### config.mk
export PLATFORM = asap7
export DESIGN_NAME = peridot_cam_dma_flat
export DESIGN_NICKNAME = d
export VERILOG_FILES = /design/src/rtl/peridot_cam_dma_if.sv /design/src/rtl/peridot_cam_dma.sv /design/src/flat_wrapper.sv
export SDC_FILE = /design/constraint.sdc
export NUM_CORES = 1
export LEC_CHECK = 0
export BUFFER_PORTS_ARGS = -buffer_cell BUFx4_ASAP7_75t_R
export CAP_MARGIN = 20
export CORE_MARGIN = 1
export CORE_UTILIZATION = 51
export CORNER = WC
export CTS_CLUSTER_DIAMETER = 10
export DETAILED_ROUTE_END_ITERATION = 10
export GPL_ROUTABILITY_DRIVEN = 0
export PLACE_DENSITY = 0.88
export SYNTH_ARGS = -nofsm -noshare
export SYNTH_HDL_FRONTEND = slang
export SYNTH_SLANG_ARGS = --single-unit
### constraint.sdc
# times in ps, capacitances in fF
create_clock -name avm_m1_clk -period 530 [get_ports avm_m1_clk]
set_input_delay 53 -clock avm_m1_clk [delete_from_list [all_inputs] [get_ports avm_m1_clk]]
set_output_delay 53 -clock avm_m1_clk [all_outputs]
set_load 1 [all_outputs]
### src/rtl/peridot_cam_dma_if.sv
// Register-block handshake, show-ahead FIFO read port and Avalon-MM burst write port of peridot_cam_dma.
// master = the DMA engine, slave = the surrounding register block, FIFO and memory.
interface peridot_cam_dma_if #(
  parameter int FIFO_LEVEL_WIDTH = 9
);
  logic                        start;
  logic [31:0]                 capaddress_top;
  logic [15:0]                 capcycle_num;
  logic                        done;

  logic [31:0]                 fifo_q;
  logic [FIFO_LEVEL_WIDTH-1:0] fifo_rdusedw;
  logic                        fifo_rdack;

  logic [31:0]                 avm_m1_address;
  logic                        avm_m1_write;
  logic [31:0]                 avm_m1_writedata;
  logic [3:0]                  avm_m1_byteenable;
  logic [4:0]                  avm_m1_burstcount;
  logic                        avm_m1_waitrequest;

  modport master (
    input  start, capaddress_top, capcycle_num,
    output done,
    input  fifo_q, fifo_rdusedw,
    output fifo_rdack,
    output avm_m1_address, avm_m1_write, avm_m1_writedata,
    output avm_m1_byteenable, avm_m1_burstcount,
    input  avm_m1_waitrequest
  );

  modport slave (
    output start, capaddress_top, capcycle_num,
    input  done,
    output fifo_q, fifo_rdusedw,
    input  fifo_rdack,
    input  avm_m1_address, avm_m1_write, avm_m1_writedata,
    input  avm_m1_byteenable, avm_m1_burstcount,
    output avm_m1_waitrequest
  );
endinterface

### src/rtl/peridot_cam_dma.sv
// Camera capture DMA: on start, writes capcycle_num 16-beat bursts from the show-ahead FIFO; done=1 when idle.
// First write 3 cycles after start; a burst starts only with 16 words buffered and waitrequest freezes the beat.
module peridot_cam_dma #(
  parameter int FIFO_LEVEL_WIDTH = 9
) (
  input  logic              avm_m1_clk,
  input  logic              csi_global_reset_n,
  peridot_cam_dma_if.master bus
);

  typedef enum logic [2:0] {
    S_IDLE,
    S_ARM,
    S_WAIT,
    S_BURST,
    S_FINISH
  } state_t;

  state_t      state;
  logic [25:0] addr_reg;
  logic [15:0] remain_reg;
  logic [3:0]  beat_cnt;
  logic        done_reg;
  logic        write_reg;

  logic        beat_accept;
  logic        burst_ready;
  logic        addr_lsbs_unused;

  assign beat_accept      = write_reg && !bus.avm_m1_waitrequest;
  assign burst_ready      = bus.fifo_rdusedw >= FIFO_LEVEL_WIDTH'(16);
  assign addr_lsbs_unused = ^bus.capaddress_top[5:0];

  assign bus.done              = done_reg;
  assign bus.fifo_rdack        = beat_accept;
  assign bus.avm_m1_address    = {addr_reg, 6'b0};
  assign bus.avm_m1_write      = write_reg;
  assign bus.avm_m1_writedata  = bus.fifo_q;
  assign bus.avm_m1_byteenable = 4'hF;
  assign bus.avm_m1_burstcount = 5'd16;

  always_ff @(posedge avm_m1_clk or negedge csi_global_reset_n) begin
    if (!csi_global_reset_n) begin
      state      <= S_IDLE;
      addr_reg   <= '0;
      remain_reg <= '0;
      beat_cnt   <= '0;
      done_reg   <= 1'b1;
      write_reg  <= 1'b0;
    end else begin
      case (state)
        S_IDLE: begin
          if (bus.start) begin
            addr_reg   <= bus.capaddress_top[31:6];
            remain_reg <= bus.capcycle_num;
            done_reg   <= 1'b0;
            state      <= S_ARM;
          end
        end

        // Always pass through WAIT, which also handles an empty frame, so done
        // stays low long enough for the register block's synchronizer.
        S_ARM: begin
          state <= S_WAIT;
        end

        S_WAIT: begin
          if (remain_reg == 16'd0) begin
            state <= S_FINISH;
          end else if (burst_ready) begin
            write_reg <= 1'b1;
            beat_cnt  <= 4'd0;
            state     <= S_BURST;
          end
        end

        S_BURST: begin
          if (beat_accept) begin
            beat_cnt <= beat_cnt + 4'd1;
            if (beat_cnt == 4'd15) begin
              write_reg  <= 1'b0;
              addr_reg   <= addr_reg + 26'd1;
              remain_reg <= remain_reg - 16'd1;
              state      <= S_WAIT;
            end
          end
        end

        S_FINISH: begin
          done_reg <= 1'b1;
          state    <= S_IDLE;
        end

        default: begin
          state     <= S_IDLE;
          write_reg <= 1'b0;
          done_reg  <= 1'b1;
        end
      endcase
    end
  end

endmodule

### src/flat_wrapper.sv
// flat-port wrapper written by rule: the top's interface ports become plain ports
module peridot_cam_dma_flat 
#(
  parameter int FIFO_LEVEL_WIDTH = 9
)
  (avm_m1_clk, csi_global_reset_n, bus_start, bus_capaddress_top, bus_capcycle_num, bus_done, bus_fifo_q, bus_fifo_rdusedw, bus_fifo_rdack, bus_avm_m1_address, bus_avm_m1_write, bus_avm_m1_writedata, bus_avm_m1_byteenable, bus_avm_m1_burstcount, bus_avm_m1_waitrequest);
  peridot_cam_dma_if #(.FIFO_LEVEL_WIDTH(FIFO_LEVEL_WIDTH)) bus_i ();
  input  logic avm_m1_clk;
  input  logic csi_global_reset_n;
  input wire logic [$bits(bus_i.start)-1:0] bus_start;
  input wire logic [$bits(bus_i.capaddress_top)-1:0] bus_capaddress_top;
  input wire logic [$bits(bus_i.capcycle_num)-1:0] bus_capcycle_num;
  output wire logic [$bits(bus_i.done)-1:0] bus_done;
  input wire logic [$bits(bus_i.fifo_q)-1:0] bus_fifo_q;
  input wire logic [$bits(bus_i.fifo_rdusedw)-1:0] bus_fifo_rdusedw;
  output wire logic [$bits(bus_i.fifo_rdack)-1:0] bus_fifo_rdack;
  output wire logic [$bits(bus_i.avm_m1_address)-1:0] bus_avm_m1_address;
  output wire logic [$bits(bus_i.avm_m1_write)-1:0] bus_avm_m1_write;
  output wire logic [$bits(bus_i.avm_m1_writedata)-1:0] bus_avm_m1_writedata;
  output wire logic [$bits(bus_i.avm_m1_byteenable)-1:0] bus_avm_m1_byteenable;
  output wire logic [$bits(bus_i.avm_m1_burstcount)-1:0] bus_avm_m1_burstcount;
  input wire logic [$bits(bus_i.avm_m1_waitrequest)-1:0] bus_avm_m1_waitrequest;
  assign bus_i.start = bus_start;
  assign bus_i.capaddress_top = bus_capaddress_top;
  assign bus_i.capcycle_num = bus_capcycle_num;
  assign bus_done = bus_i.done;
  assign bus_i.fifo_q = bus_fifo_q;
  assign bus_i.fifo_rdusedw = bus_fifo_rdusedw;
  assign bus_fifo_rdack = bus_i.fifo_rdack;
  assign bus_avm_m1_address = bus_i.avm_m1_address;
  assign bus_avm_m1_write = bus_i.avm_m1_write;
  assign bus_avm_m1_writedata = bus_i.avm_m1_writedata;
  assign bus_avm_m1_byteenable = bus_i.avm_m1_byteenable;
  assign bus_avm_m1_burstcount = bus_i.avm_m1_burstcount;
  assign bus_i.avm_m1_waitrequest = bus_avm_m1_waitrequest;
  peridot_cam_dma #(.FIFO_LEVEL_WIDTH(FIFO_LEVEL_WIDTH)) u_core (.avm_m1_clk(avm_m1_clk), .csi_global_reset_n(csi_global_reset_n), .bus(bus_i));
endmodule
### asap7_excerpts/config.mk
# Some lines of asap7/config.mk
# The design's config.mk overrides what is set with ?=.
export DONT_USE_CELLS          = *x1p*_ASAP7* *xp*_ASAP7*
export DONT_USE_CELLS          += SDF* ICG*
export PLACE_DENSITY ?= 0.60
export MIN_ROUTING_LAYER       ?= M2
export MIN_CLK_ROUTING_LAYER   ?= M4
export MAX_ROUTING_LAYER       ?= M7
### asap7_excerpts/tech.lef
# Some lines of asap7/lef/asap7_tech_1x_201209.lef
LAYER M1
  TYPE ROUTING ;
  DIRECTION VERTICAL ;
  PITCH 0.036 ;
  WIDTH 0.018 ;
END M1
LAYER M2
  TYPE ROUTING ;
  DIRECTION HORIZONTAL ;
  WIDTH 0.018 ;
  PITCH 0.045 0.036 ;
END M2
LAYER M3
  TYPE ROUTING ;
  DIRECTION VERTICAL ;
  PITCH 0.036 ;
  WIDTH 0.018 ;
END M3
LAYER M4
  TYPE ROUTING ;
  DIRECTION HORIZONTAL ;
  PITCH 0.048 ;
  WIDTH 0.024 ;
END M4
LAYER M5
  TYPE ROUTING ;
  DIRECTION VERTICAL ;
  PITCH 0.048 ;
  WIDTH 0.024 ;
END M5
LAYER M6
  TYPE ROUTING ;
  DIRECTION HORIZONTAL ;
  PITCH 0.064 ;
  WIDTH 0.032 ;
END M6
LAYER M7
  TYPE ROUTING ;
  DIRECTION VERTICAL ;
  PITCH 0.064 ;
  WIDTH 0.032 ;
  TYPE ROUTING ;
  DIRECTION VERTICAL ;
END M7
# Some lines of asap7/lef/asap7sc7p5t_28_R_1x_220121a.lef
SITE asap7sc7p5t
  CLASS CORE ;
  SIZE 0.054 BY 0.270 ;
END asap7sc7p5t
### asap7_excerpts/setRC.tcl
# Some lines of asap7/setRC.tcl
# kohm/um and fF/um, for estimates until the routed wires are extracted.
set_layer_rc -layer M2 -resistance 4.62311E-02 -capacitance 1.84542E-01
set_layer_rc -layer M3 -resistance 3.63251E-02 -capacitance 1.53955E-01
set_layer_rc -layer M4 -resistance 2.03083E-02 -capacitance 1.89434E-01
set_layer_rc -layer M5 -resistance 1.93005E-02 -capacitance 1.71593E-01
set_layer_rc -layer M6 -resistance 1.18619E-02 -capacitance 1.76146E-01
set_layer_rc -layer M7 -resistance 1.25311E-02 -capacitance 1.47030E-01
set_wire_rc -signal -resistance 3.23151E-02 -capacitance 1.73323E-01
set_wire_rc -clock -resistance 5.13971E-02 -capacitance 1.44549E-01
### asap7_excerpts/cells.lib
/* Parts of the Liberty data used for synthesis and timing (excerpt, values as in the source).
   Cells: for some kinds of gate, the type with the most instances after synthesis of run 1. Some
   cells of the worst setup path after synthesis of run 1 are included. Delay tables are given for
   some arcs of that path, cut to the rows and columns near its slews and loads. Where several
   tables fit an arc's edges, the slowest sets its delay; tables that set no delay on this path are
   left out. Further tables are examples, with their first few index points only. Units and nominal
   conditions, the same in each file, are given once. Everything else is left out. */
/* asap7/lib/NLDM/asap7sc7p5t_AO_RVT_SS_nldm_211120.lib.gz */
library (asap7sc7p5t_AO_RVT_SS_nldm_211120) {
  delay_model : table_lookup;
  capacitive_load_unit (1,ff);
  leakage_power_unit : "1pW";
  time_unit : "1ps";
  voltage_unit : "1V";
  input_threshold_pct_fall : 50;
  input_threshold_pct_rise : 50;
  nom_temperature : 100;
  nom_voltage : 0.63;
  output_threshold_pct_fall : 50;
  output_threshold_pct_rise : 50;
  slew_lower_threshold_pct_fall : 10;
  slew_lower_threshold_pct_rise : 10;
  slew_upper_threshold_pct_fall : 90;
  slew_upper_threshold_pct_rise : 90;
  operating_conditions (PVT_0P63V_100C) {
    process : 1;
    temperature : 100;
    voltage : 0.63;
  }
  lu_table_template (delay_template_7x7_x1) {
    variable_1 : input_net_transition;
    variable_2 : total_output_net_capacitance;
  }
  cell (AO21x1_ASAP7_75t_R) {
    area : 0.08748;
    leakage_power () {
      value : 1595.57;
    }
    pin (Y) {
      direction : output;
      function : "(A1 * A2) + (B)";
    }
    pin (A1) {
      direction : input;
      capacitance : 0.514506;
    }
    pin (A2) {
      direction : input;
      capacitance : 0.528252;
    }
    pin (B) {
      direction : input;
      capacitance : 0.529141;
    }
  }
  cell (AOI22x1_ASAP7_75t_R) {
    area : 0.1458;
    pin (Y) {
      direction : output;
      function : "(!A1 * !B1) + (!A1 * !B2) + (!A2 * !B1) + (!A2 * !B2)";
      timing () {
        related_pin : "B1";
        timing_sense : negative_unate;
        timing_type : combinational;
        when : "(!A1 * A2 * B2)";
        cell_rise (delay_template_7x7_x1) {
          index_1 ("20, 40");
          index_2 ("0.72, 1.44");
          values ( \
            "22.141, 26.7896", \
            "26.8379, 31.8662" \
          );
        }
      }
    }
    pin (A1) {
      direction : input;
      capacitance : 0.987656;
    }
    pin (A2) {
      direction : input;
      capacitance : 1.12209;
    }
    pin (B1) {
      direction : input;
      capacitance : 0.901128;
    }
    pin (B2) {
      direction : input;
      capacitance : 1.03835;
    }
  }
}
/* asap7/lib/NLDM/asap7sc7p5t_INVBUF_RVT_SS_nldm_220122.lib.gz */
library (asap7sc7p5t_INVBUF_RVT_SS_nldm_211120) {
  lu_table_template (delay_template_7x7_x1) {
    variable_1 : input_net_transition;
    variable_2 : total_output_net_capacitance;
  }
  power_lut_template (power_template_7x7_x1) {
    variable_1 : input_transition_time;
    variable_2 : total_output_net_capacitance;
  }
  cell (BUFx2_ASAP7_75t_R) {
    area : 0.0729;
    leakage_power () {
      value : 1885.9;
    }
    pin (Y) {
      direction : output;
      function : "A";
      internal_power () {
        related_pin : "A";
        rise_power (power_template_7x7_x1) {
          index_1 ("5, 10, 20");
          index_2 ("1.44, 2.88");
          values ( \
            "0.136934, 0.143171", \
            "0.135041, 0.141069", \
            "0.130876, 0.135984" \
          );
        }
      }
    }
    pin (A) {
      direction : input;
      capacitance : 0.5065;
    }
  }
  cell (BUFx6f_ASAP7_75t_R) {
    area : 0.1458;
    pin (Y) {
      direction : output;
      function : "A";
      timing () {
        related_pin : "A";
        timing_sense : positive_unate;
        timing_type : combinational;
        cell_fall (delay_template_7x7_x1) {
          index_1 ("40, 80");
          index_2 ("2.88, 5.76, 11.52");
          values ( \
            "35.6888, 39.0962, 44.7122", \
            "45.8207, 49.4843, 55.4354" \
          );
        }
      }
    }
    pin (A) {
      direction : input;
      capacitance : 1.11924;
    }
  }
  cell (INVx1_ASAP7_75t_R) {
    area : 0.04374;
    leakage_power () {
      value : 707.158;
    }
    pin (Y) {
      direction : output;
      function : "!A";
    }
    pin (A) {
      direction : input;
      capacitance : 0.578766;
    }
  }
}
/* asap7/lib/NLDM/asap7sc7p5t_OA_RVT_SS_nldm_211120.lib.gz */
library (asap7sc7p5t_OA_RVT_SS_nldm_211120) {
  lu_table_template (delay_template_7x7_x1) {
    variable_1 : input_net_transition;
    variable_2 : total_output_net_capacitance;
  }
  cell (OA21x2_ASAP7_75t_R) {
    area : 0.10206;
    pin (Y) {
      direction : output;
      function : "(A1 * B) + (A2 * B)";
      timing () {
        related_pin : "B";
        timing_sense : positive_unate;
        timing_type : combinational;
        when : "(A1 * !A2)";
        cell_rise (delay_template_7x7_x1) {
          index_1 ("20, 40, 80");
          index_2 ("1.44, 2.88");
          values ( \
            "35.238, 41.0318", \
            "40.1875, 45.9779", \
            "48.4416, 54.4008" \
          );
        }
      }
    }
    pin (A1) {
      direction : input;
      capacitance : 0.513005;
    }
    pin (A2) {
      direction : input;
      capacitance : 0.542924;
    }
    pin (B) {
      direction : input;
      capacitance : 0.531608;
    }
  }
}
/* asap7/lib/NLDM/asap7sc7p5t_SEQ_RVT_SS_nldm_220123.lib */
library (asap7sc7p5t_SEQ_RVT_SS_nldm_220123) {
  power_lut_template (passive_power_template_7x1) {
    variable_1 : input_transition_time;
  }
  cell (DFFASRHQNx1_ASAP7_75t_R) {
    area : 0.37908;
    leakage_power () {
      value : 4004.39;
    }
    pin (QN) {
      direction : output;
      function : "IQN";
    }
    pin (CLK) {
      direction : input;
      capacitance : 0.433982;
      internal_power () {
        when : "(!D * !RESETN * !SETN * !QN)";
        rise_power (passive_power_template_7x1) {
          index_1 ("5, 10, 20");
          values ( \
            "0.212268, 0.210696, 0.208206" \
          );
        }
      }
    }
    pin (D) {
      direction : input;
      capacitance : 0.527811;
    }
    pin (RESETN) {
      direction : input;
      capacitance : 0.704025;
    }
    pin (SETN) {
      direction : input;
      capacitance : 1.02641;
    }
    ff (IQN,IQNN) {
      clear : "!SETN";
      clocked_on : "CLK";
      next_state : "!D";
      preset : "!RESETN";
    }
  }
}
/* asap7/lib/NLDM/asap7sc7p5t_SIMPLE_RVT_SS_nldm_211120.lib.gz */
library (asap7sc7p5t_SIMPLE_RVT_SS_nldm_211120) {
  lu_table_template (delay_template_7x7_x1) {
    variable_1 : input_net_transition;
    variable_2 : total_output_net_capacitance;
  }
  cell (OR5x2_ASAP7_75t_R) {
    area : 0.13122;
    pin (Y) {
      direction : output;
      function : "(A) + (B) + (C) + (D) + (E)";
      timing () {
        related_pin : "A";
        timing_sense : positive_unate;
        timing_type : combinational;
        cell_fall (delay_template_7x7_x1) {
          index_1 ("40, 80");
          index_2 ("1.44, 2.88, 5.76");
          values ( \
            "81.0107, 89.154, 101.778", \
            "90.7668, 98.7626, 111.295" \
          );
        }
      }
    }
    pin (A) {
      direction : input;
      capacitance : 0.482378;
    }
    pin (B) {
      direction : input;
      capacitance : 0.432073;
    }
    pin (C) {
      direction : input;
      capacitance : 0.430421;
    }
    pin (D) {
      direction : input;
      capacitance : 0.432765;
    }
    pin (E) {
      direction : input;
      capacitance : 0.470521;
    }
  }
}
== The excerpt's cells in the synthesized netlist of run 1 ==
{| class="wikitable"
|+ Cells by type
! cell !! count !! area (µm²)
|-
| BUFx2 || 69 || 5.030
|-
| DFFASRHQNx1 || 51 || 19.333
|-
| AO21x1 || 49 || 4.287
|-
| INVx1 || 42 || 1.837
|-
| OA21x2 || 29 || 2.960
|-
| AOI22x1 || 12 || 1.750
|-
| OR5x2 || 2 || 0.262
|-
| BUFx6f || 1 || 0.146
|-
| types not in the excerpt (27) || 167 || 17.802
|-
| all cells || 422 || 53.407
|}

== Cell delays on the worst setup path before layout of run 1 ==
OpenSTA, ideal clock, no wires.

* Path kind: register to register
* Launch clock arrival: 0.0 ps

{| class="wikitable"
|+ Arc by arc
! cell !! pins !! edges !! input transition (ps) !! load (fF) !! cell delay (ps) !! arrival at the output (ps)
|-
| DFFASRHQNx1 || CLK->QN || rise->fall || 0.0 || 3.60 || 107.2 || 107.2
|-
| OR5x2 || A->Y || fall->fall || 66.8 || 3.01 || 96.1 || 203.3
|-
| OR5x2 || E->Y || fall->fall || 42.1 || 3.72 || 105.0 || 308.3
|-
| BUFx6f || A->Y || fall->fall || 45.9 || 6.55 || 41.4 || 349.7
|-
| OR4x1 || C->Y || fall->fall || 19.2 || 0.90 || 60.1 || 409.8
|-
| AOI22x1 || B1->Y || fall->rise || 25.0 || 0.53 || 22.1 || 431.9
|-
| OA21x2 || B->Y || rise->rise || 35.5 || 0.53 || 35.4 || 467.3
|}

* Arrival time: 467.3 ps
* Required time: 495.6 ps
* Setup slack: 28.3 ps

==> results of run 1 <==
[final cells by class]
cell class | count | share of cell area
multi-input cells | 251 | 0.410
flip-flops and latches | 51 | 0.301
repair buffers | 113 | 0.170
tie cells | 66 | 0.0450
well taps | 74 | 0.0336
inverters | 42 | 0.0286
clock buffers | 7 | 0.0116
[cells by family (layout without fill, tap and decap cells)]
logic type      Yosys count  count (layout)  synth area share
buf+inv                 118             162             0.144
flops                    51              51             0.362
simple gates             98              98             0.172
compound gates          153             153             0.321
other cells               2              66           0.00164
[metal layers]
metal  vias up  GRT usage
M3         340      0.190
M6           0    0.00127
M7           -          0
M4         106     0.0262
M2        2271      0.209
M5           6     0.0276
M1        1604          -
[cell usage after synthesis (all sizes together), types with 5 or more instances]
| cell | count |
|---|---|
| BUF | 76 |
| DFFASRHQN | 51 |
| AO21 | 49 |
| INV | 42 |
| OA21 | 29 |
| OR3 | 24 |
| AO22 | 15 |
| AND3 | 13 |
| AOI21 | 13 |
| NOR2 | 13 |
| AOI22 | 12 |
| OAI21 | 11 |
| OAI22 | 11 |
| OR4 | 11 |
| AND2 | 10 |
| AO32 | 8 |
| NAND2 | 7 |
| OR5 | 7 |
| AND4 | 6 |
| OR2 | 5 |
[worst max-delay path, cell delays in order (launching register included)]
cell and delay [ps]:
DFFASRHQNx1 107, OR5x2 104, OR5x2 122, BUFx2 55
NOR2x1 28, AO32x1 41, AO22x2 34
[path summary, 6_finish.rpt]
kind                                       start                   to  slack, ps  depth (start not counted)
max                           u_core.addr_reg[4]  u_core.addr_reg[11]         16                          6
min                        bus_capaddress_top[9]   u_core.addr_reg[3]          6                          3
max reg2reg                   u_core.addr_reg[4]  u_core.addr_reg[11]         16                          6
min reg2reg                      u_core.bus.done      u_core.bus.done         81                          1
max in group asynchronous     csi_global_reset_n      u_core.bus.done        415                          2
min in group asynchronous     csi_global_reset_n  u_core.addr_reg[21]         14                          2
[metrics by stage]
step	total power, W	cell area, sq um
2_1_floorplan	0.000490	56.2
3_3_place_gp	0.000562	62.6
3_5_place_dp	0.000570	62.6
4_1_cts	0.000616	63.9
5_1_grt	0.000641	64.2
6_report	0.000615	64.2
[power by group through the flow]
stage,sequential (W),combinational (W),clock (W)
5_1_grt,0.000193,0.000399,0.0000487
3_5_place_dp,0.000192,0.000378,0
3_3_place_gp,0.000191,0.000371,0
4_1_cts,0.000190,0.000380,0.0000461
6_report,0.000190,0.000380,0.0000459
2_1_floorplan,0.000189,0.000302,0
==> results by group, run 1 <==
Clocking
  – Total CTS buffers: 5
  – Clock Latency Late Sink: 86 ps
  – Postcts setup bufs: 0
  – Clock sink total: 51
  – CTS resizes: 0
  – CTS max path bufs: 2
  – H-tree levels: 2
  – Root buffer cell: BUFx2
  – Clock-pin slew on the worst setup and hold paths: 62 ps
  – TritonCTS clock tree: done
  – Hold_buf cts: 8

STA
  – Worst-Margin Slew: 189 ps
  – Slew margin rel.: 0.411
  – Final Setup Violations: 0
  – Max-slew violations: 0
  – RSZ-0062 raised after global routing: false
  – TNS Setup: 0 ps
  – Period utilization: 0.970
  – Setup ws final: 16.0 ps
  – Fmax: 1950 MHz
  – Post-layout min period: 514 ps
  – Setup Skew: 11.6 ps
  – Worst hold margin: 5.51 ps
  – Count of final hold-check violations: 0

Global routing
  – First-pass GRT wire length: 1.87 mm
  – GRT Overall Usage: 0.0931
  – Vias in the first global route: 4130
  – Largest net degree at the start of global routing: 52
  – Grt ovf: 0

Route
  – Initial DRC count: 134
  – DR WL M3: 571 microns
  – DRC viols: 0
  – Avg WL per Cell: 1.91 microns
  – Antenna-violating nets left: 0
  – Final wirelength: 1.15 mm
  – Vias per cell: 7.16
  – Routed wl M4: 146 microns
  – Wl on M2: 382 microns
  – Vias: 4327
  – Initial DRT Pass Iterations: 3

Power and ir drop
  – Flop pwr share: 0.309
  – Leakage power: 614 nW
  – Sw power: 0.000258 W
  – Switch share: 0.419
  – Comb pwr share: 0.617
  – Worst VDD drop: 4.91 mV
  – Clock power frac: 0.075
  – PwrDens: 9590 mW/mm^2
  – Internal: 0.000357 W

Logic synthesis
  – Syn avg cell area: 0.127 sq um
  – Seq/Total Area, Yosys: 0.362
  – Synthesized area: 53.4 sq um
  – Top-area cell type share of the netlist area: 0.362
  – Unique masters post-synth: 35
  – Post-synth top area cell: DFFASRHQNx1
  – Most used flip-flop cell after synthesis: DFFASRHQNx1
  – Async SR Flop Fraction: 1.00
  – Top post-synthesis cells by area: DFFASRHQNx1 (36%), BUFx2 (9.4%), AO21x1 (8.0%)
  – Flops & latches, synth: 51
  – Mapped Cells: 422
  – Yosys warnings: 1

Job
  – Max cap viols: 0

Worst setup path
  – Kind of critical path: reg2reg
  – Worst setup SP type: flop
  – CP endpoint kind: flop
  – Arrival time worst endpoint: 574 ps
  – Worst Path Max Fanout: 11
  – Worst Path Required: 590 ps

Die
  – Starting Density: 0.524
  – DIE WIDTH: 12.2 microns
  – DIE HEIGHT: 12.2 microns
  – Die ar.: 150 sq um
  – Core Rows: 37
  – I/O pin cnt: 169
  – Core area: 102 sq um

Cells and area
  – FF+latch area: 19.3 sq um
  – Max FFs per register: 26
  – Layout Cells excl Fill: 604
  – End-of-flow core utilization: 0.629
  – Nets: 623
  – Most frequent cells in the layout: BUFx4 (79), TIEHIx1 (56), DFFASRHQNx1 (51)
  – Area of the multi-input gates: 26.3 sq um
  – Leading cell type in the layout, fill and taps excluded: BUFx4
  – Area Overhead vs Synth: 20.1%
  – # diodes: 0
  – Fillers: 538
  – Share of layout cells above drive strength 1: 0.328

Hold path
  – Worst Hold Class: in2reg

Place
  – Setup WS pre-CTS: 26.2 ps
  – Placed Cells: 586
  – Port Buf Inserts: 79
  – HPWL after detailed placement: 865 microns

Run status
  – Status: completed
Note: power is estimated with default switching activity, not from simulation.
==> inputs of run 2 (changes only) <==
--- a/config.mk
+++ b/config.mk
@@ -14,6 +14,7 @@
 export DETAILED_ROUTE_END_ITERATION = 10
 export GPL_ROUTABILITY_DRIVEN = 0
 export PLACE_DENSITY = 0.88
+export RECOVER_POWER = 25
 export SYNTH_ARGS = -nofsm -noshare
 export SYNTH_HDL_FRONTEND = slang
 export SYNTH_SLANG_ARGS = --single-unit
==> run 2 against run 1 <==
  * The run now ends with max-slew violations unresolved
  * Fmax unchanged
  * Sequential share of layout area about the same
  * Flip-flop and latch count unchanged
  * Critical path depth unchanged
  * Cell count unchanged
  * Design area about the same
  * Count of clock-buffer cells in the layout unchanged
  * Clock skew unchanged
  * Critical path type unchanged
==> results by group, run 2 (synthesis gave the netlist of run 1 again) <==
Run status
  – Status: finished with violations
  – Failing checks: max-slew violations

Route
  – Initial DRT Pass Iterations: 3 (unchanged)
  – Final wirelength: 1.15 mm (unchanged)
  – Antenna-violating nets left: 0 (unchanged)
  – Avg WL per Cell: 1.91 microns (unchanged)
  – Initial DRC count: 134 (unchanged)
  – DRC viols: 0 (unchanged)
  – Vias: 4327 (unchanged)
  – Vias per cell: 7.16 (unchanged)

Clocking
  – CTS resizes: 0 (unchanged)
  – TritonCTS clock tree: done
  – CTS max path bufs: 2 (unchanged)
  – Clock Latency Late Sink: 86 ps (about the same)
  – Clock-pin slew on the worst setup and hold paths: 62 ps (about the same)
  – Clock sink total: 51 (unchanged)
  – Total CTS buffers: 5 (unchanged)
  – H-tree levels: 2 (unchanged)
  – Root buffer cell: BUFx2

Global routing
  – Global-route M3 utilization: 0.190 (unchanged)
  – Vias in the first global route: 4130 (unchanged)
  – GRT busiest layer: M2
  – M4 GRT Util: 0.0262 (unchanged)
  – First-pass GRT wire length: 1.87 mm (unchanged)
  – Routing usage on M2: 0.209 (unchanged)
  – Largest net degree at the start of global routing: 52 (unchanged)
  – GRT Overall Usage: 0.0931 (unchanged)
  – Grt ovf: 0 (unchanged)

Cells and area
  – # diodes: 0 (unchanged)
  – Area Overhead vs Synth: 20.1% (about the same)
  – Share of layout cells above drive strength 1: 0.328 (unchanged)
  – Final non-filler cell area: 64.1 sq um (about the same)
  – Fillers: 539 (+0.19%)
  – Most frequent cells in the layout: BUFx4 (78), TIEHIx1 (56), DFFASRHQNx1 (51)
  – End-of-flow core utilization: 0.629 (about the same)
  – Nets: 623 (unchanged)
  – Max FFs per register: 26 (unchanged)
  – Leading cell type in the layout, fill and taps excluded: BUFx4

Worst setup path
  – Reg-to-reg setup timing slack: 16 ps (about the same)
  – Crit Reg-Reg Startpoint: u_core.addr_reg[4]
  – Worst Reg2Reg Path Length in Cells: 6 (unchanged)
  – Worst Path Required: 590 ps (about the same)
  – Worst setup SP type: flop
  – Reg-to-reg endpoint: u_core.addr_reg[11]
  – Kind of critical path: reg2reg
  – Arrival time worst endpoint: 574 ps (about the same)
  – CP endpoint kind: flop
  – Worst Path Max Fanout: 11 (unchanged)

Die
  – Die ar.: 150 sq um (unchanged)
  – I/O pin cnt: 169 (unchanged)
  – Starting Density: 0.524 (unchanged)
  – DIE HEIGHT: 12.2 microns (unchanged)
  – Core Rows: 37 (unchanged)
  – Core area: 102 sq um (unchanged)
  – DIE WIDTH: 12.2 microns (unchanged)

Power and ir drop
  – Worst VDD drop: 4.91 mV (about the same)
  – Leakage power: 614 nW (-0.12%)
  – Power, Total: 0.000615 W (about the same)
  – PwrDens: 9600 mW/mm^2 (about the same)

Place
  – Port Buf Inserts: 79 (unchanged)
  – HPWL after detailed placement: 865 microns (unchanged)
  – Dpl cell area: 62.6 sq um (unchanged)
  – Setup WS pre-CTS: 26.2 ps (unchanged)

Hold path
  – Worst Hold End: u_core.addr_reg[3]
  – Hold Path Depth: 3 (unchanged)
  – Worst Hold Class: in2reg
  – Critical hold path startpoint: bus_capaddress_top[9]

STA
  – Count of final hold-check violations: 0 (unchanged)
  – Fmax: 1950 MHz (unchanged)
  – Post-layout min period: 514 ps (unchanged)
  – TNS Setup: 0 ps (unchanged)
  – Worst-Margin Slew: 352 ps (+163 ps)
  – Final Setup Violations: 0 (unchanged)
  – Setup ws final: 16.0 ps (unchanged)
  – Slew margin rel.: -0.0996 (-0.510)
  – Setup Skew: 11.6 ps (unchanged)
  – RSZ-0062 raised after global routing: false
  – Max-slew violations: 52 (+52)
  – Period utilization: 0.970 (unchanged)

Job
  – Max cap viols: 0 (unchanged)
## run 2: cell count changes in the layout (fill, tap and decap cells not counted)
cell   change
BUFx4      -1
BUFx2      +1
## run 2: critical path, cell delays in order (launching register included)
cell and delay (ps):
DFFASRHQNx1 107, OR5x2 104, OR5x2 122, BUFx2 55, NOR2x1 28, AO32x1 41
AO22x2 34
## run 2: worst max-delay path by stage
stage	from	end	cells after the start	slack, ps
detailed placement	u_core.addr_reg[4]	u_core.addr_reg[11]	6	26
global placement	u_core.addr_reg[4]	u_core.addr_reg[11]	6	31
global route	u_core.addr_reg[4]	u_core.addr_reg[9]	6	4
finish	u_core.addr_reg[4]	u_core.addr_reg[11]	6	16
CTS	u_core.addr_reg[4]	u_core.addr_reg[11]	6	18
floorplan	u_core.addr_reg[0]	u_core.addr_reg[17]	6	28
## run 2: layout make-up
type	count	area [sq um]	share of cell area
clock buffers	7	0.744	0.0116
inverters	42	1.84	0.0286
multi-input cells	251	26.3	0.410
flip-flops and latches	51	19.3	0.301
well taps	74	2.16	0.0336
tie cells	66	2.89	0.0450
repair buffers	113	10.9	0.170
## run 2: per-layer routing
layer / vias up / share of wire / wire length, microns
M3: 340 / 0.49 / 571
M2: 2271 / 0.33 / 382
M6: 0 / 0 / 0
M1: 1604 / - / -
M5: 6 / 0.046 / 53
M7: - / 0 / 0
M4: 106 / 0.13 / 146
## run 2: metrics by stage
step / hold WS (ps) / std cells
after global placement: 83.3 / 586
final: 5.51 / 604
after floorplan: 10.2 / 486
after detailed placement: 83.5 / 586
after global routing: 0.117 / 604
after CTS: 0.848 / 601
## run 2: power by group
group | switching, W | leakage (nW) | internal (W)
Combinational | 0.000189 | 479 | 0.000190
Clock | 0.0000270 | 12.3 | 0.0000188
Sequential | 0.0000416 | 123 | 0.000148
## run 2: timing repair
action	CTS	global route
hold endpoints to repair	43	3
setup buffers	0	0
setup endpoints to repair	0	0
hold buffers	8	3
==> inputs of run 3 (changes only) <==
--- a/config.mk
+++ b/config.mk
@@ -7,7 +7,7 @@
 export LEC_CHECK = 0
 export BUFFER_PORTS_ARGS = -buffer_cell BUFx4_ASAP7_75t_R
 export CAP_MARGIN = 20
-export CORE_MARGIN = 1
+export CORE_ASPECT_RATIO = 1.1
 export CORE_UTILIZATION = 51
 export CORNER = WC
 export CTS_CLUSTER_DIAMETER = 10
==> run 3 against run 2 <==
  * Power down 2.5%
  * Via count fell by 0.60%
  * Fmax increased by 0.96%
  * Critical path type unchanged
  * Routed wire length decreased by 1.3%
  * Sequential power barely moved
  * Utilization is 0.87 points lower
  * Non-clock buffer count is 5 lower
  * The flow still finishes with violations (max-slew violations)
  * Combinational power is 2% lower
  * Flip-flop and latch count unchanged
  * Cell count shrank 0.33%
  * Clock power fell by 22%
  * Global-route usage down 0.091 points
==> results by group, run 3 (synthesis gave the netlist of run 1 again) <==
STA
  – Final Setup Violations: 0 (unchanged)
  – Count of final hold-check violations: 0 (unchanged)
  – RSZ-0062 raised after global routing: false
  – Setup Skew: 10.6 ps (-1.08 ps)
  – Slew margin rel.: -0.0969 (+0.00267)
  – Worst-Margin Slew: 351 ps (-0.853 ps)
  – TNS Setup: 0 ps (unchanged)
  – Max-slew violations: 52 (unchanged)
  – Post-layout min period: 509 ps (-4.87 ps)
  – Fmax: 1960 MHz (+0.96%)
  – Period utilization: 0.961 (-0.00920)

Hold path
  – Worst Hold Class: in2reg
  – Worst Hold End: u_core.addr_reg[14]
  – Hold Path Depth: 3 (unchanged)
  – Critical hold path startpoint: bus_capaddress_top[20]

Cells and area
  – Final non-filler cell area: 63.5 sq um (-1.0%)
  – # diodes: 0 (unchanged)
  – Max FFs per register: 26 (unchanged)
  – End-of-flow core utilization: 0.620 (-0.00869)
  – Most frequent cells in the layout: BUFx4 (78), TIEHIx1 (56), DFFASRHQNx1 (51)
  – Leading cell type in the layout, fill and taps excluded: BUFx4
  – Fillers: 568 (+5.4%)
  – Area Overhead vs Synth: 18.9%
  – Nets: 618 (-0.80%)
  – Share of layout cells above drive strength 1: 0.321 (-0.00769)

Worst setup path
  – Worst Path Buf+Inv: 1 (unchanged)
  – Arrival time worst endpoint: 561 ps (-13 ps)
  – Reg-to-reg endpoint: u_core.addr_reg[16]
  – Worst Path Max Fanout: 11 (unchanged)
  – CP endpoint kind: flop
  – CP max stage delay: 111 ps (-11 ps)
  – Worst Reg2Reg Path Length in Cells: 6 (unchanged)
  – Crit Reg-Reg Startpoint: u_core.addr_reg[4]
  – Reg-to-reg setup timing slack: 21 ps (+5 ps)
  – Slowest cell on crit path: DFFASRHQNx1
  – Kind of critical path: reg2reg
  – Cell family with most CP delay: simple AND/OR/NAND/NOR gates
  – Worst setup SP type: flop
  – Crit-path cells: OR5x2 -> BUFx2 -> OR3x1 -> OR4x1 -> AO21x1 -> AOI22x1
  – Worst Path Required: 582 ps (-8 ps)

Die
  – Core Rows: 39 (+5.4%)
  – Die ar.: 150 sq um (about the same)
  – Starting Density: 0.522 (-0.00202)
  – DIE HEIGHT: 12.7 microns (+4.1%)
  – Core area: 102 sq um (+0.39%)
  – DIE WIDTH: 11.8 microns (-3.9%)
  – I/O pin cnt: 169 (unchanged)

Route
  – Vias: 4301 (-0.60%)
  – DRC viols: 0 (unchanged)
  – Antenna-violating nets left: 0 (unchanged)
  – Vias per cell: 7.14 (-0.27%)
  – Avg WL per Cell: 1.89 microns (-0.97%)
  – Initial DRC count: 134 (unchanged)
  – Initial DRT Pass Iterations: 4 (+1)
  – Final wirelength: 1.14 mm (-1.3%)

Power and ir drop
  – Worst VDD drop: 3.25 mV (-34%)
  – Leakage power: 600 nW (-2.3%)
  – PwrDens: 9450 mW/mm^2 (-1.5%)
  – Power, Total: 0.000600 W (-2.5%)

Place
  – Port Buf Inserts: 79 (unchanged)
  – HPWL after detailed placement: 849 microns (-1.9%)
  – Dpl cell area: 62.3 sq um (-0.54%)

Clocking
  – Postcts setup bufs: 0 (unchanged)
  – CTS max path bufs: 2 (unchanged)
  – Clock-pin slew on the worst setup and hold paths: 64 ps (+2 ps)
  – H-tree levels: 2 (unchanged)
  – Root buffer cell: BUFx2
  – Clock Latency Late Sink: 86 ps (about the same)
  – Total CTS buffers: 5 (unchanged)
  – Clock sink total: 51 (unchanged)
  – TritonCTS clock tree: done

Global routing
  – Global-route M3 utilization: 0.193 (+0.00294)
  – Routing usage on M2: 0.202 (-0.00737)
  – Largest net degree at the start of global routing: 52 (unchanged)
  – GRT Overall Usage: 0.0922 (-0.000907)
  – Vias in the first global route: 4015 (-2.8%)
  – M4 GRT Util: 0.0289 (+0.00272)
  – First-pass GRT wire length: 1.85 mm (-1.2%)
  – Grt ovf: 0 (unchanged)
  – GRT busiest layer: M2

Run status
  – Failing checks: max-slew violations
  – Status: finished with violations

Job
  – Max cap viols: 0 (unchanged)
run 3: cell count changes in the layout (fill, tap and decap cells not counted), sizes merged:
cell	previous run	this run
BUF	120	114
run 3: layer usage:
metal | vias up | routed length [microns] | share of wire
M1 | 1593 | - | -
M2 | 2259 | 363 | 0.32
M3 | 334 | 580 | 0.51
M4 | 105 | 144 | 0.13
M5 | 10 | 49 | 0.043
M6 | 0 | 1 | 0.00088
M7 | - | 0 | 0
run 3: per-stage QoR:
step | cells | hold WS [ps] | worst slack [ps]
2_1_floorplan | 486 | 10.2 | 28.3
3_3_place_gp | 585 | 82.6 | 36.0
3_5_place_dp | 585 | 84.2 | 33.2
4_1_cts | 599 | 0.0537 | 24.5
5_1_grt | 602 | 1.00 | 5.61
6_report | 602 | 7.98 | 20.8
run 3: report_power, final:
part | internal (W) | switching, W | leakage [nW]
sequential | 0.000148 | 0.0000438 | 123
clock | 0.00000906 | 0.0000265 | 5.66
combinational | 0.000186 | 0.000186 | 471
run 3: final cells by class:
type	count	area, sq um	area share
flip-flops and latches	51	19.3	0.304
multi-input cells	251	26.3	0.414
repair buffers	108	10.4	0.164
clock buffers	6	0.437	0.00689
inverters	42	1.84	0.0289
well taps	78	2.27	0.0358
tie cells	66	2.89	0.0455
run 3: worst max-delay path by stage:
stage	end	cells past startpoint	from	slack [ps]
after floorplan	u_core.addr_reg[17]	6	u_core.addr_reg[0]	28
after global placement	u_core.addr_reg[19]	5	u_core.addr_reg[4]	36
after detailed placement	u_core.addr_reg[19]	5	u_core.addr_reg[4]	33
after CTS	u_core.addr_reg[16]	6	u_core.addr_reg[4]	24
after global routing	u_core.addr_reg[16]	6	u_core.addr_reg[4]	6
final	u_core.addr_reg[16]	6	u_core.addr_reg[4]	21
run 3: timing repair:
action | 4_1_cts | 5_1_grt
endpoints found under the hold margin | 31 | 3
gates resized for setup | 0 | 0
hold buffers | 8 | 3
run 3: worst reg2reg max path: stages (launching register included):
cell	delay, ps
DFFASRHQNx1	111
OR5x2	94
BUFx2	42
OR3x1	89
OR4x1	82
AO21x1	41
AOI22x1	21
